===== src/rtl/prog_loader.sv =====
// Program loader: fills a 16x8 instruction store from a byte stream,
// optionally verifies a trailing checksum, then releases the CPU from reset.
// The CPU fetches combinationally through PC -> {A, D}.
module prog_loader #(
  parameter int CHK_EN = 1
) (
  input  logic       CLK,
  input  logic       RST,
  input  logic       start,
  input  logic       in_valid,
  input  logic [7:0] in_data,
  output logic       in_ready,
  input  logic [3:0] PC,
  output logic [3:0] A,
  output logic [3:0] D,
  output logic       cpu_rst,
  output logic       busy,
  output logic       done,
  output logic       err
);

  typedef enum logic [2:0] {
    IDLE = 3'd0,
    LOAD = 3'd1,
    CHK  = 3'd2,
    RUN  = 3'd3,
    ERR  = 3'd4
  } state_t;

  state_t      state;
  state_t      state_nxt;
  logic [3:0]  addr;
  logic [7:0]  sum;
  logic [7:0]  mem [16];
  logic        xfer;
  logic        load_go;
  logic [7:0]  sum_chk;

  // A byte moves only when both sides agree; in_ready is state-decoded.
  assign xfer    = in_valid & in_ready;
  // A new load may only be requested from a quiescent state.
  assign load_go = start & ((state == IDLE) | (state == RUN) | (state == ERR));
  assign sum_chk = sum + in_data;

  // State register
  always_ff @(posedge CLK or negedge RST) begin
    if (!RST) state <= IDLE;
    else      state <= state_nxt;
  end

  // Next-state decode
  always_comb begin
    state_nxt = state;
    case (state)
      IDLE, RUN, ERR: begin
        if (start) state_nxt = LOAD;
      end
      LOAD: begin
        if (xfer && (addr == 4'd15)) state_nxt = (CHK_EN != 0) ? CHK : RUN;
      end
      CHK: begin
        if (xfer) state_nxt = (sum_chk == 8'h00) ? RUN : ERR;
      end
      default: state_nxt = IDLE;
    endcase
  end

  // Write address and running checksum; addr wraps naturally after word 15
  always_ff @(posedge CLK or negedge RST) begin
    if (!RST) begin
      addr <= 4'd0;
      sum  <= 8'h00;
    end else if (load_go) begin
      addr <= 4'd0;
      sum  <= 8'h00;
    end else if ((state == LOAD) && xfer) begin
      addr <= addr + 4'd1;
      sum  <= sum + in_data;
    end
  end

  // Instruction store: cleared by reset, written only during LOAD
  always_ff @(posedge CLK or negedge RST) begin
    if (!RST) begin
      for (int i = 0; i < 16; i++) mem[i] <= 8'h00;
    end else if ((state == LOAD) && xfer) begin
      mem[addr] <= in_data;
    end
  end

  // Fetch port is combinational in every state
  assign A = mem[PC][7:4];
  assign D = mem[PC][3:0];

  // Status outputs are pure state decodes
  assign in_ready = (state == LOAD) | (state == CHK);
  assign busy     = (state == LOAD) | (state == CHK);
  assign cpu_rst  = (state == RUN);
  assign done     = (state == RUN);
  assign err      = (state == ERR);

endmodule

===== config.mk =====
export PLATFORM = ihp-sg13g2
export DESIGN_NAME = prog_loader
export DESIGN_NICKNAME = d
export VERILOG_FILES = /design/src/rtl/prog_loader.sv
export SDC_FILE = /design/constraint.sdc
export NUM_CORES = 1
export LEC_CHECK = 0
export BUFFER_PORTS_ARGS = -buffer_cell sg13g2_buf_2
export CELL_PAD_IN_SITES_DETAIL_PLACEMENT = 1
export CELL_PAD_IN_SITES_GLOBAL_PLACEMENT = 1
export CORE_UTILIZATION = 53
export CTS_BUF_LIST = sg13g2_buf_8 sg13g2_buf_16
export CTS_CLUSTER_SIZE = 6
export DETAILED_ROUTE_END_ITERATION = 8
export GPL_TIMING_DRIVEN = 0
export PLACE_DENSITY_LB_ADDON = 0.15
export SYNTH_ARGS = -nofsm -noshare
export SYNTH_HDL_FRONTEND = slang
export SYNTH_SLANG_ARGS = --single-unit

===== constraint.sdc =====
create_clock -name CLK -period 2.25 [get_ports CLK]
set_input_delay 0 -clock CLK [delete_from_list [all_inputs] [get_ports CLK]]
set_output_delay 0 -clock CLK [all_outputs]
set_load 0.05 [all_outputs]

-- Word-level counts from Yosys, hierarchy flattened
Cells that the tools add are included.
- register bits: 143
- output and inout port bits: 13
- input port bits: 16
- word-level logic and storage cells: 62
- bitwise gates (word level): 7
- magnitude comparators: 3
- equal/unequal tests: 8
- reduce and logical (&&, ||, !) cells: 8
- add/sub/neg operators: 2
- mux-type cells: 15
- operators by type and width (cell ; count):
    bitwise mux 128 bit ; 1
    2-to-1 mux 8 bit ; 5
    binary-select mux 8 bit (select 4 bit) ; 1
    demux 8 bit (select 4 bit) ; 1
    2-to-1 mux 3 bit ; 4
    >= comparator 5 bit (second input constant) ; 2
    inverter 4 -> 5 bit ; 2
    case mux 3 bit (3 select lines) ; 1
    adder 8 bit ; 1
    logical NOT 8 bit ; 1
    2-to-1 mux 4 bit ; 2
    == test 3 x 2 -> 1 bit (second input constant) ; 2
    inequality test 2 bit (second input constant) ; 3
    < comparator 5 x 1 -> 1 bit (second input constant) ; 1
    adder 4 x 1 -> 4 bit (second input constant) ; 1
    == test 4 bit (second input constant) ; 1
    == test 3 x 1 -> 1 bit (second input constant) ; 1
    == test 3 bit (second input constant) ; 1
    logical AND 1 bit ; 3
    logical NOT 3 bit ; 1
    bitwise OR 1 bit ; 3
    AND reduction 3 bit ; 1
    OR reduction 3 bit ; 1
    bitwise AND 1 bit ; 2
    nonzero test 2 bit ; 1

-- Depth between registers and ports, before layout
Gate-level depths: netlist (run 1).
- word-level depth: 6
- gate-level depth with buffers: 10
- mapped depth without buffers: 7

-- Least setup slack after synthesis (run 1)
OpenSTA, ideal clock, no wires.
- path kind: reg-to-reg
- start point: reg sum[0]
- end point: reg state[2]
- stages on the path, launching flop included: 9
- library setup time: 0.125 ns
- setup slack: 0.947 ns
- path buffers: 1
- period minus slack after synthesis: 1.303 ns
- required time: 2.125 ns
- arrival time: 1.178 ns
- cell sequence: dfrbpq_1 > and2_2 > a221oi_1 > o21ai_1 > buf_4 > a22oi_1 > or4_2 > a22oi_1 > nand3_1
- cells in the longest elaborated chain, start to end: 5
- ends and longest elaborated chain (item ; RTL line ; text):
    start: declaration ; 33 ; logic [7:0] sum;
    start signal: assignment ; 78 ; sum <= sum + in_data;
    adder 8 bit ; 43 ; assign sum_chk = sum + in_data;
    logical NOT 8 bit ; 62 ; if (xfer) state_nxt = (sum_chk == 8'h00) ? RUN : ERR;
    2-to-1 mux 3 bit (2 in series) ; 62 ;
    case mux 3 bit (3 select lines) ; 54 ; case (state)
    end signal: assignment ; 48 ; else state <= state_nxt;
    end: declaration ; 30 ; state_t state;
Every way passes these cells. The select of a mux whose other input is x is not followed.
A chain may end at the register's enable or synchronous reset.

-- Final worst setup path (run 1)
- start point: in in_data[1]
- end point: reg state[2]
- cells in the longest elaborated chain, start to end: 5
- ends and longest elaborated chain (item ; RTL line ; text):
    start: declaration ; 11 ; input logic [7:0] in_data,
    adder 8 bit ; 43 ;
    logical NOT 8 bit ; 62 ;
    2-to-1 mux 3 bit (2 in series) ; 62 ;
    case mux 3 bit (3 select lines) ; 54 ;
Every way passes these cells. The select of a mux whose other input is x is not followed.

==> flow_results.xml, run 1 <==
<?xml version="1.0" encoding="UTF-8"?>
<metrics>
  <group name="sta">
    <metric name="timing.final.ws_setup" unit="ns">0.206</metric>
    <metric name="setup_violations" unit="">0</metric>
    <metric name="rsz_0062_raised_after_global_routing" unit="">no</metric>
    <metric name="timing.fmax" unit="MHz">489</metric>
    <metric name="slew_headroom" unit="%">79.7</metric>
    <metric name="fin_tns_setup" unit="ns">0</metric>
    <metric name="timing.final.hold_violations" unit="">0</metric>
    <metric name="maxSlewViolCount" unit="">0</metric>
    <metric name="setup_clock_skew_after_layout" unit="ns">0.00412</metric>
    <metric name="holdWs" unit="ns">0.0614</metric>
    <metric name="worst-slew-pin-transition" unit="ns">0.509</metric>
    <metric name="post-route-min-period" unit="ns">2.04</metric>
    <metric name="fanout_violations" unit="">1</metric>
    <metric name="layout_worst_path_cycle_share" unit="%">90.9</metric>
  </group>
  <group name="synthesis">
    <metric name="yosys_warnings" unit="">1</metric>
    <metric name="synthesized_netlist_cell_count" unit="">576</metric>
    <metric name="seq_area_frac_synth" unit="%">52.5</metric>
    <metric name="cell_area_synth" unit="sq mm">0.0133</metric>
    <metric name="netlist-cell-type-count" unit="">36</metric>
    <metric name="synth.ff_latch_count" unit="">143</metric>
    <metric name="synth_area_per_cell" unit="sq um">23.1</metric>
    <metric name="synth.net_count" unit="">592</metric>
  </group>
  <group name="clock_tree">
    <metric name="postCtsSetupRepairBufs" unit="">0</metric>
    <metric name="worst_skew_pair.late_latency" unit="ns">0.37</metric>
    <metric name="cts_max_path_buffers" unit="">3</metric>
    <metric name="clock_sinks" unit="">143</metric>
    <metric name="cts.clk_slew.worst_paths" unit="ns">0.03</metric>
    <metric name="holdBufCountCts" unit="">10</metric>
    <metric name="postCtsResizedCells" unit="">0</metric>
    <metric name="h-tree-depth" unit="">5</metric>
    <metric name="cts-root-buf" unit="">buf_8</metric>
    <metric name="cts-buffers-inserted" unit="">49</metric>
    <metric name="cts_tree" unit="">built</metric>
  </group>
  <group name="setup_path">
    <metric name="critical_path.max_stage_delay" unit="ns">0.37</metric>
    <metric name="reg2regPathDepth" unit="">9</metric>
    <metric name="path_cells" unit="">dlygate4sd3_1 -&gt; buf_2 -&gt; buf_8 -&gt; buf_1 -&gt; a22oi_1 -&gt; o21ai_1 -&gt; a21oi_1 -&gt; nor3_1 -&gt; nor4_2 -&gt; nand4_1 -&gt; nand3_1 -&gt; dlygate4sd3_1</metric>
    <metric name="crit_buf_inv" unit="">5</metric>
    <metric name="crit_path_max_fanout" unit="">8</metric>
    <metric name="r2r-start" unit="">sum[1]</metric>
    <metric name="critPathMostFrequentCell" unit="">dlygate4sd3_1</metric>
    <metric name="worst_ep_required_time" unit="ns">2.50</metric>
    <metric name="crit_path_start" unit="">in_data[1]</metric>
    <metric name="crit_arrival" unit="ns">2.29</metric>
    <metric name="worst-path-stages" unit="">12</metric>
    <metric name="crit_path_end_kind" unit="">register</metric>
    <metric name="cpMaxStageDelayCell" unit="">dlygate4sd3_1</metric>
    <metric name="critical-path-top-delay-family" unit="">buffers and inverters</metric>
    <metric name="critical_path_class" unit="">in -&gt; reg</metric>
    <metric name="start_kind" unit="">primary input</metric>
  </group>
  <group name="run">
    <metric name="maxCapViolations" unit="">0</metric>
  </group>
  <group name="routing">
    <metric name="postRouteWirelength" unit="um">29000</metric>
    <metric name="avgRoutedWirePerCell" unit="um">39.8</metric>
    <metric name="drt-initial-drc-count" unit="">317</metric>
    <metric name="firstDrtPassIters" unit="">4</metric>
    <metric name="drt_drc_violations_left" unit="">0</metric>
    <metric name="vias" unit="">5190</metric>
    <metric name="ant_nets" unit="">0</metric>
    <metric name="route.detailed.vias_per_inst" unit="">7.12</metric>
  </group>
  <group name="placement">
    <metric name="post_place_setup_slack" unit="ns">0.440</metric>
    <metric name="port-buffer-count" unit="">20</metric>
    <metric name="dp_hpwl" unit="um">20400</metric>
    <metric name="gp_congestion" unit="">0.486</metric>
  </group>
  <group name="pwr">
    <metric name="pwr_dens" unit="mW/mm^2">694</metric>
    <metric name="design_power_total" unit="uW">10900</metric>
    <metric name="ir_drop" unit="uV">6000</metric>
    <metric name="leakagePower" unit="uW">0.612</metric>
  </group>
  <group name="outcome">
    <metric name="status" unit="">finished with violations</metric>
    <metric name="failing_checks" unit="">max-fanout violations</metric>
  </group>
  <group name="final_layout">
    <metric name="most-common-layout-cells" unit="">dfrbpq_1 (143), mux2_1 (120), buf_1 (89)</metric>
    <metric name="layout_cell_share_with_drive_strength_beyond_1" unit="%">14.8</metric>
    <metric name="mostFrequentLayoutCell" unit="">dfrbpq_1</metric>
    <metric name="final_core_util" unit="%">64.1</metric>
    <metric name="areaGrowthSynthToFinish" unit="%">17.7</metric>
    <metric name="antenna_cells" unit="">0</metric>
    <metric name="finalNetCount" unit="">732</metric>
  </group>
  <group name="min_path">
    <metric name="number_of_cells_on_the_worst_hold_path" unit="">3</metric>
    <metric name="hold_path_startpoint" unit="">in_data[6]</metric>
    <metric name="worst_hold_path_type" unit="">in -&gt; reg</metric>
  </group>
  <group name="floorplanning">
    <metric name="num_io_pins" unit="">29</metric>
    <metric name="rows" unit="">41</metric>
    <metric name="dieArea" unit="sq mm">0.0375</metric>
    <metric name="nWellTaps" unit="">0</metric>
    <metric name="floorplan.initialDensity" unit="%">54.5</metric>
    <metric name="die_y" unit="um">194</metric>
    <metric name="die_width" unit="um">194</metric>
    <metric name="core_area" unit="sq mm">0.0245</metric>
  </group>
  <group name="global_route">
    <metric name="grt.overflow.total" unit="">0</metric>
    <metric name="grt_pass1_vias" unit="">5617</metric>
    <metric name="antenna_found_initial" unit="">0</metric>
    <metric name="first_pass_grt_wire_length" unit="um">44000</metric>
    <metric name="global_route.usage.total" unit="%">10.7</metric>
    <metric name="grt_max_degree" unit="">17</metric>
  </group>
</metrics>
[sequential cells by signal (all words and copies together) (netlist names)]
name / cells
addr: 4
mem: 128
state: 3
sum: 8
[metal layers]
metal   GRT usage (%)  routed length (um)  vias to the layer above
Metal1              -                   -                     2531
Metal2           26.7               15500                     2541
Metal3           16.6               12500                      118
Metal4          0.522                 983                        0
Metal5              0                   0                        -
[layout make-up]
class	instances	area (sq um)
Sequential cell	143	7010
Fill cell	1345	8780
Clock buffer	49	1500
Timing Repair Buffer	89	773
Inverter	11	59.9
Buffer	61	671
Multi-Input combinational cell	361	5600
Clock inverter	15	81.6
[synthesized netlist by cell type]
library cell	instances	share of area (%)
dfrbpq_1	143	53
mux2_1	120	16
mux4_1	40	11
nand2_1	34	1.9
o21ai_1	32	2.2
buf_1	30	1.6
nor2_1	30	1.6
buf_2	16	1.1
a21oi_1	14	0.95
nand3_1	14	0.95
inv_1	11	0.45
nor3_1	11	0.75
buf_8	10	1.8
xnor2_1	8	0.87
a22oi_1	7	0.57
and2_1	7	0.48
a21o_1	6	0.57
buf_4	5	0.54
nand4_1	5	0.41
or2_1	5	0.34
nand2b_1	4	0.27
xor2_1	4	0.44
a221oi_1	3	0.33
nor2b_1	3	0.20
nand3b_1	2	0.19
or3_1	2	0.19
a21oi_2	1	0.11
and2_2	1	0.082
and4_2	1	0.12
nand2_2	1	0.082
nor2_2	1	0.082
nor4_1	1	0.082
nor4_2	1	0.16
or2_2	1	0.082
or4_1	1	0.11
or4_2	1	0.12
[worst min-delay path, cell delays in order]
cell,delay (ns)
buf_1,0.11
buf_1,0.14
mux2_1,0.14
[stage by stage]
stage               cells  area, sq um
floorplan             576        13300
global placement      596        13500
detailed placement    655        13900
CTS                   729        15700
global route          729        15700
finish                729        15700
[where the power goes]
part	internal [uW]	total (uW)	switching (uW)
Combinational	1280	2420	1130
Clock	2130	3080	954
Sequential	4980	5400	417
Total	8390	10900	2500
[path summary, 6_finish.rpt]
check                            to  slack [ns]
setup / recovery           state[2]        0.21
hold / removal             mem[110]        0.06
setup reg to reg           state[2]        0.30
hold reg to reg            mem[127]        0.28
max in group asynchronous   mem[85]        1.40
min in group asynchronous   mem[78]        0.17
[cell families (layout without fill, tap and decap cells)]
logic type / after synthesis / count (layout) / synth area share, %
muxes: 160 / 160 / 27.8
AOI/OAI and AO/OA: 63 / 63 / 4.71
and+or+nand+nor: 126 / 126 / 8.19
buffers and inverters: 72 / 225 / 5.48
xor gates and xnor gates: 12 / 12 / 1.31
DFF: 143 / 143 / 52.5
(Power assumes the default switching activity.)
==> run 2: changes to the inputs <==
- ABC_CLOCK_PERIOD_IN_PS: default -> 2250
- CELL_PAD_IN_SITES_DETAIL_PLACEMENT: 1 -> 0
- CELL_PAD_IN_SITES_GLOBAL_PLACEMENT: 1 -> 2
- CORE_UTILIZATION: 53 -> 49
==> run 2 against run 1 <==
  * The flow still finishes with violations (max-fanout violations)
  * Combinational power decreased by 3%
  * Sequential power shrank 0.7%
  * Die area rose by 6.7%
  * Hold slack better by 0.0053 ns
  * Critical path type is now reg -> reg
  * Critical endpoint unchanged
==> flow_results.xml, run 2 (synthesized netlist as in run 1, its figures left out) <==
<?xml version="1.0" encoding="UTF-8"?>
<metrics>
  <group name="sta">
    <metric name="setup_violations" unit="">0</metric>
    <metric name="maxSlewViolCount" unit="">0</metric>
    <metric name="slew_headroom" unit="%">79.7</metric>
    <metric name="layout_worst_path_cycle_share" unit="%">85.6</metric>
    <metric name="setup_clock_skew_after_layout" unit="ns">0.00777</metric>
    <metric name="worst-slew-pin-transition" unit="ns">0.509</metric>
    <metric name="post-route-min-period" unit="ns">1.93</metric>
    <metric name="fanout_violations" unit="">1</metric>
    <metric name="fin_tns_setup" unit="ns">0</metric>
    <metric name="rsz_0062_raised_after_global_routing" unit="">no</metric>
    <metric name="timing.fmax" unit="MHz">519</metric>
    <metric name="timing.final.hold_violations" unit="">0</metric>
  </group>
  <group name="global_route">
    <metric name="metal2_usage" unit="%">20.9</metric>
    <metric name="grt.busiest_layer" unit="">Metal2</metric>
    <metric name="global_route.usage.total" unit="%">8.87</metric>
    <metric name="grt_max_degree" unit="">17</metric>
    <metric name="first_pass_grt_wire_length" unit="um">39500</metric>
    <metric name="grt_pass1_vias" unit="">5385</metric>
    <metric name="grt_util_metal4" unit="%">0.233</metric>
    <metric name="antenna_found_initial" unit="">0</metric>
    <metric name="grt.overflow.total" unit="">0</metric>
    <metric name="global_routing_metal3_resource_utilization" unit="%">14.9</metric>
  </group>
  <group name="final_layout">
    <metric name="top_regs" unit="">mem: 128 flops, sum: 8 flops, addr: 4 flops</metric>
    <metric name="areaGrowthSynthToFinish" unit="%">17.7</metric>
    <metric name="fillers" unit="">1330</metric>
    <metric name="largest_register" unit="">mem</metric>
    <metric name="most-common-layout-cells" unit="">dfrbpq_1 (143), mux2_1 (120), buf_1 (89)</metric>
    <metric name="layout_cell_share_with_drive_strength_beyond_1" unit="%">14.8</metric>
    <metric name="final-instance-count-excl-fill" unit="">729</metric>
    <metric name="largest_register_ff_count" unit="">128</metric>
    <metric name="finalNetCount" unit="">732</metric>
    <metric name="antenna_cells" unit="">0</metric>
    <metric name="mostFrequentLayoutCell" unit="">dfrbpq_1</metric>
  </group>
  <group name="routing">
    <metric name="route.detailed.vias_per_inst" unit="">6.87</metric>
    <metric name="drt_drc_violations_left" unit="">0</metric>
    <metric name="drt-initial-drc-count" unit="">237</metric>
    <metric name="metal2_length" unit="um">13300</metric>
    <metric name="vias" unit="">5009</metric>
    <metric name="avgRoutedWirePerCell" unit="um">35.4</metric>
    <metric name="route.metal4.wl" unit="um">567</metric>
    <metric name="ant_nets" unit="">0</metric>
    <metric name="postRouteWirelength" unit="um">25800</metric>
    <metric name="wl_metal3" unit="um">11900</metric>
    <metric name="firstDrtPassIters" unit="">5</metric>
  </group>
  <group name="pwr">
    <metric name="leakagePower" unit="uW">0.815</metric>
    <metric name="p_comb_share" unit="%">21.9</metric>
    <metric name="pwr_dens" unit="mW/mm^2">686</metric>
    <metric name="seq_power_share" unit="%">49.8</metric>
    <metric name="ir_drop" unit="uV">17900</metric>
    <metric name="internal_power" unit="uW">8390</metric>
    <metric name="power_frac_clock" unit="%">28.4</metric>
    <metric name="power.switching" unit="uW">2380</metric>
    <metric name="netSwitchingFraction" unit="%">22.1</metric>
  </group>
  <group name="setup_path">
    <metric name="crit_arrival" unit="ns">2.18</metric>
    <metric name="start_kind" unit="">register</metric>
    <metric name="r2r_end" unit="">state[2]</metric>
    <metric name="worst_ep_required_time" unit="ns">2.50</metric>
    <metric name="critical-path-top-delay-family" unit="">simple AND/OR/NAND/NOR gates</metric>
    <metric name="crit_path_end_kind" unit="">register</metric>
    <metric name="crit_path_max_fanout" unit="">7</metric>
    <metric name="path_cells" unit="">and2_2 -&gt; a221oi_1 -&gt; o21ai_1 -&gt; buf_4 -&gt; a22oi_1 -&gt; nor4_2 -&gt; nand4_1 -&gt; nand3_1 -&gt; dlygate4sd3_1</metric>
    <metric name="timing.reg2reg.setup_slack" unit="ns">0.32</metric>
    <metric name="critical_path.max_stage_delay" unit="ns">0.37</metric>
    <metric name="critical_path_class" unit="">reg -&gt; reg</metric>
    <metric name="crit_buf_inv" unit="">2</metric>
    <metric name="cpMaxStageDelayCell" unit="">dlygate4sd3_1</metric>
    <metric name="reg2regPathDepth" unit="">9</metric>
    <metric name="r2r-start" unit="">sum[0]</metric>
    <metric name="crit_path_start" unit="">sum[0]</metric>
  </group>
  <group name="clock_tree">
    <metric name="cts_max_path_buffers" unit="">3</metric>
    <metric name="clock_sinks" unit="">143</metric>
    <metric name="cts-buffers-inserted" unit="">49</metric>
    <metric name="h-tree-depth" unit="">5</metric>
    <metric name="cts.clk_slew.worst_paths" unit="ns">0.03</metric>
    <metric name="holdBufCountCts" unit="">10</metric>
    <metric name="cts_tree" unit="">built</metric>
    <metric name="postCtsResizedCells" unit="">0</metric>
    <metric name="postCtsSetupRepairBufs" unit="">0</metric>
    <metric name="cts-root-buf" unit="">buf_8</metric>
    <metric name="worst_skew_pair.late_latency" unit="ns">0.37</metric>
  </group>
  <group name="run">
    <metric name="maxCapViolations" unit="">0</metric>
  </group>
  <group name="min_path">
    <metric name="min_to" unit="">mem[110]</metric>
    <metric name="number_of_cells_on_the_worst_hold_path" unit="">3</metric>
    <metric name="hold_path_startpoint" unit="">in_data[6]</metric>
    <metric name="worst_hold_path_type" unit="">in -&gt; reg</metric>
  </group>
  <group name="placement">
    <metric name="dp_cells" unit="">655</metric>
    <metric name="port-buffer-count" unit="">20</metric>
    <metric name="gp_congestion" unit="">0.475</metric>
    <metric name="dp_hpwl" unit="um">19200</metric>
  </group>
  <group name="floorplanning">
    <metric name="die_width" unit="um">200</metric>
    <metric name="core_area" unit="sq mm">0.0268</metric>
    <metric name="rows" unit="">43</metric>
    <metric name="floorplan.initialDensity" unit="%">49.8</metric>
    <metric name="nWellTaps" unit="">0</metric>
    <metric name="die_y" unit="um">200</metric>
    <metric name="num_io_pins" unit="">29</metric>
    <metric name="dieArea" unit="sq mm">0.0400</metric>
  </group>
  <group name="outcome">
    <metric name="failing_checks" unit="">max-fanout violations</metric>
    <metric name="status" unit="">finished with violations</metric>
  </group>
</metrics>
==> run 2: cell counts in the layout (fill, tap and decap cells not counted) <==
Identical to the previous run, type by type.
==> run 2: how the worst max path moves through the flow <==
stage | cells past startpoint | slack [ns] | end
after floorplan | 8 | 0.95 | state[2]
after global placement | 1 | 0.28 | mem[1]
after detailed placement | 10 | 0.49 | mem[44]
after CTS | 12 | 0.35 | state[2]
after global routing | 12 | 0.24 | state[2]
final | 9 | 0.32 | state[2]
==> run 2: tightest hold or removal path, stage by stage <==
cell and delay [ns]:
buf_1 0.11, buf_1 0.15, mux2_1 0.13
==> run 2: cell type report <==
| type | instances | area, sq um | share of cell area, % |
|---|---|---|---|
| Clock inverter | 15 | 81.6 | 0.520 |
| Sequential cell | 143 | 7010 | 44.6 |
| Buffer | 61 | 671 | 4.28 |
| Clock buffer | 49 | 1500 | 9.59 |
| Timing Repair Buffer | 89 | 773 | 4.93 |
| Multi-Input combinational cell | 361 | 5600 | 35.7 |
| Inverter | 11 | 59.9 | 0.382 |
==> run 2: stage by stage <==
| stage | worst slack (ns) | utilization [%] | power, uW | hold WS [ns] | area [sq um] |
|---|---|---|---|---|---|
| finish | 0.324 | 58.6 | 10800 | 0.0667 | 15700 |
| floorplan | 0.947 | - | 7090 | 0.0970 | 13300 |
| detailed placement | 0.487 | 52.1 | 7730 | 0.223 | 13900 |
| global route | 0.243 | 58.6 | 11200 | 0.0756 | 15700 |
| global placement | 0.279 | 50.5 | 7610 | 0.225 | 13500 |
| CTS | 0.353 | 58.6 | 10800 | 0.0636 | 15700 |
==> run 2: routing by layer <==
metal / vias up / share of wire (%)
Metal1: 2523 / -
Metal4: 10 / 2.2
Metal3: 79 / 46
Metal2: 2397 / 51
Metal5: - / 0.093
==> run 2: power groups by stage <==
stage / Combinational (uW) / Clock [uW] / Sequential [uW]
4_1_cts: 2370 / 3070 / 5370
3_3_place_gp: 2240 / 0 / 5370
5_1_grt: 2560 / 3200 / 5450
3_5_place_dp: 2340 / 0 / 5390
2_1_floorplan: 1840 / 0 / 5250
6_report: 2350 / 3050 / 5360
==> run 3: changes to the inputs <==
- CELL_PAD_IN_SITES_DETAIL_PLACEMENT: 0 -> default
- CELL_PAD_IN_SITES_GLOBAL_PLACEMENT: 2 -> default
- CORE_UTILIZATION: 49 -> 53
==> run 3 against run 2 <==
  * The flow still finishes with violations (max-fanout violations)
  * Clock skew is 0.0083 ns higher
  * Cell count stayed put
  * Die area is 6.2% lower
  * Clock power hardly changed
  * Worst setup slack worse by 0.065 ns
  * Count of clock-buffer cells in the layout stayed put
  * Global-route usage is 0.78 points higher
  * Sequential share of layout area stayed put
  * Non-clock buffer count stayed put
  * Critical path depth is 3 higher
  * Via count is 2.5% higher
  * Final area stayed put
  * Critical endpoint unchanged
  * Largest power group unchanged
==> flow_results.xml, run 3 (synthesized netlist as in run 1, its figures left out) <==
<?xml version="1.0" encoding="UTF-8"?>
<metrics>
  <group name="outcome">
    <metric name="status" unit="">finished with violations</metric>
    <metric name="failing_checks" unit="">max-fanout violations</metric>
  </group>
  <group name="final_layout">
    <metric name="largest_register" unit="">mem</metric>
    <metric name="areaGrowthSynthToFinish" unit="%">17.7</metric>
    <metric name="finalNetCount" unit="">732</metric>
    <metric name="final_core_util" unit="%">64.1</metric>
    <metric name="antenna_cells" unit="">0</metric>
    <metric name="fillers" unit="">1102</metric>
    <metric name="mostFrequentLayoutCell" unit="">dfrbpq_1</metric>
    <metric name="most-common-layout-cells" unit="">dfrbpq_1 (143), mux2_1 (120), buf_1 (89)</metric>
    <metric name="largest_register_ff_count" unit="">128</metric>
    <metric name="layout_cell_share_with_drive_strength_beyond_1" unit="%">14.8</metric>
    <metric name="top_regs" unit="">mem: 128 flops, sum: 8 flops, addr: 4 flops</metric>
  </group>
  <group name="sta">
    <metric name="slew_headroom" unit="%">79.8</metric>
    <metric name="fanout_violations" unit="">1</metric>
    <metric name="timing.fmax" unit="MHz">502</metric>
    <metric name="rsz_0062_raised_after_global_routing" unit="">no</metric>
    <metric name="timing.final.hold_violations" unit="">0</metric>
    <metric name="maxSlewViolCount" unit="">0</metric>
    <metric name="layout_worst_path_cycle_share" unit="%">88.5</metric>
    <metric name="worst-slew-pin-transition" unit="ns">0.506</metric>
    <metric name="setup_clock_skew_after_layout" unit="ns">0.0161</metric>
    <metric name="post-route-min-period" unit="ns">1.99</metric>
    <metric name="setup_violations" unit="">0</metric>
    <metric name="fin_tns_setup" unit="ns">0</metric>
  </group>
  <group name="pwr">
    <metric name="leakagePower" unit="uW">0.682</metric>
    <metric name="seq_power_share" unit="%">49.7</metric>
    <metric name="internal_power" unit="uW">8390</metric>
    <metric name="pwr_dens" unit="mW/mm^2">687</metric>
    <metric name="power_frac_clock" unit="%">28.4</metric>
    <metric name="power.switching" unit="uW">2400</metric>
    <metric name="netSwitchingFraction" unit="%">22.2</metric>
    <metric name="p_comb_share" unit="%">21.9</metric>
    <metric name="ir_drop" unit="uV">11100</metric>
  </group>
  <group name="setup_path">
    <metric name="r2r_end" unit="">state[2]</metric>
    <metric name="crit_arrival" unit="ns">2.24</metric>
    <metric name="reg2regPathDepth" unit="">9</metric>
    <metric name="worst_ep_required_time" unit="ns">2.50</metric>
    <metric name="crit_path_max_fanout" unit="">8</metric>
    <metric name="r2r-start" unit="">sum[1]</metric>
    <metric name="crit_path_end_kind" unit="">register</metric>
    <metric name="timing.reg2reg.setup_slack" unit="ns">0.36</metric>
    <metric name="cpMaxStageDelayCell" unit="">dlygate4sd3_1</metric>
    <metric name="critical_path_class" unit="">in -&gt; reg</metric>
    <metric name="start_kind" unit="">primary input</metric>
    <metric name="critPathMostFrequentCell" unit="">dlygate4sd3_1</metric>
    <metric name="path_cells" unit="">dlygate4sd3_1 -&gt; buf_2 -&gt; buf_8 -&gt; buf_1 -&gt; a22oi_1 -&gt; o21ai_1 -&gt; a21oi_1 -&gt; nor3_1 -&gt; nor4_2 -&gt; nand4_1 -&gt; nand3_1 -&gt; dlygate4sd3_1</metric>
    <metric name="critical_path.max_stage_delay" unit="ns">0.37</metric>
  </group>
  <group name="global_route">
    <metric name="antenna_found_initial" unit="">0</metric>
    <metric name="grt.overflow.total" unit="">0</metric>
    <metric name="first_pass_grt_wire_length" unit="um">40100</metric>
    <metric name="grt_pass1_vias" unit="">5459</metric>
    <metric name="global_route.usage.total" unit="%">9.65</metric>
    <metric name="grt_max_degree" unit="">17</metric>
  </group>
  <group name="floorplanning">
    <metric name="die_width" unit="um">194</metric>
    <metric name="rows" unit="">41</metric>
    <metric name="nWellTaps" unit="">0</metric>
    <metric name="core_area" unit="sq mm">0.0245</metric>
    <metric name="floorplan.initialDensity" unit="%">54.5</metric>
    <metric name="dieArea" unit="sq mm">0.0375</metric>
    <metric name="die_y" unit="um">194</metric>
    <metric name="num_io_pins" unit="">29</metric>
  </group>
  <group name="min_path">
    <metric name="number_of_cells_on_the_worst_hold_path" unit="">3</metric>
    <metric name="worst_hold_path_type" unit="">in -&gt; reg</metric>
    <metric name="min_to" unit="">mem[94]</metric>
    <metric name="hold_path_startpoint" unit="">in_data[6]</metric>
  </group>
  <group name="routing">
    <metric name="vias" unit="">5136</metric>
    <metric name="firstDrtPassIters" unit="">4</metric>
    <metric name="drt_drc_violations_left" unit="">0</metric>
    <metric name="route.detailed.vias_per_inst" unit="">7.05</metric>
    <metric name="ant_nets" unit="">0</metric>
    <metric name="postRouteWirelength" unit="um">26000</metric>
    <metric name="drt-initial-drc-count" unit="">338</metric>
    <metric name="avgRoutedWirePerCell" unit="um">35.7</metric>
  </group>
  <group name="placement">
    <metric name="port-buffer-count" unit="">20</metric>
    <metric name="gp_congestion" unit="">0.495</metric>
    <metric name="dp_hpwl" unit="um">18800</metric>
  </group>
  <group name="clock_tree">
    <metric name="postCtsResizedCells" unit="">0</metric>
    <metric name="cts_tree" unit="">built</metric>
    <metric name="postCtsSetupRepairBufs" unit="">0</metric>
    <metric name="cts.clk_slew.worst_paths" unit="ns">0.03</metric>
    <metric name="clock_sinks" unit="">143</metric>
    <metric name="holdBufCountCts" unit="">10</metric>
    <metric name="worst_skew_pair.late_latency" unit="ns">0.38</metric>
    <metric name="cts-root-buf" unit="">buf_8</metric>
    <metric name="cts_max_path_buffers" unit="">3</metric>
    <metric name="cts-buffers-inserted" unit="">49</metric>
    <metric name="h-tree-depth" unit="">5</metric>
  </group>
  <group name="run">
    <metric name="maxCapViolations" unit="">0</metric>
  </group>
</metrics>
[run 3: cell counts in the layout (fill, tap and decap cells not counted)]
Identical to the previous run, type by type.
[run 3: worst max-delay path by stage]
stage | from | to | slack, ns
after global placement | RST | mem[17] | 0.28
after floorplan | sum[0] | state[2] | 0.95
final | in_data[1] | state[2] | 0.26
after detailed placement | state[1] | mem[57] | 0.50
after CTS | in_data[1] | state[2] | 0.30
after global routing | in_data[1] | state[2] | 0.12
[run 3: per-layer routing]
layer	up-vias	track usage [%]	wire, um
Metal5	-	0	1
Metal1	2539	-	-
Metal4	2	0.213	915
Metal3	132	15.7	11900
Metal2	2463	23.4	13200
[run 3: stage by stage]
step / instance area (sq um) / total power [uW] / instances / hold WS [ns] / setup WS (ns)
floorplan: 13300 / 7090 / 576 / 0.0970 / 0.947
global placement: 13500 / 7590 / 596 / 0.249 / 0.279
detailed placement: 13900 / 7710 / 655 / 0.220 / 0.502
CTS: 15700 / 10800 / 729 / 0.0464 / 0.302
global route: 15700 / 11200 / 729 / 0.0600 / 0.118
finish: 15700 / 10800 / 729 / 0.0480 / 0.259
[run 3: worst max-delay path: cells and delay by family]
family          cells  cell delay (ns)
buf+inv             5             1.10
compound gates      3             0.51
simple gates        4             0.63
[run 3: area by class of cell]
| class | instances | area, sq um | share of cell area (%) |
|---|---|---|---|
| multi-input combinational | 361 | 5600 | 35.7 |
| clock inverter | 15 | 81.6 | 0.520 |
| sequential | 143 | 7010 | 44.6 |
| inverter | 11 | 59.9 | 0.382 |
| clock buffer | 49 | 1500 | 9.59 |
| buffer | 61 | 671 | 4.28 |
| timing repair buffer | 89 | 773 | 4.93 |
[run 3: power groups by stage]
stage	logic (uW)	registers [uW]	clock network, uW
global placement	2230	5360	0
detailed placement	2330	5390	0
global route	2560	5440	3190
floorplan	1840	5250	0
finish	2360	5370	3060
CTS	2360	5370	3070
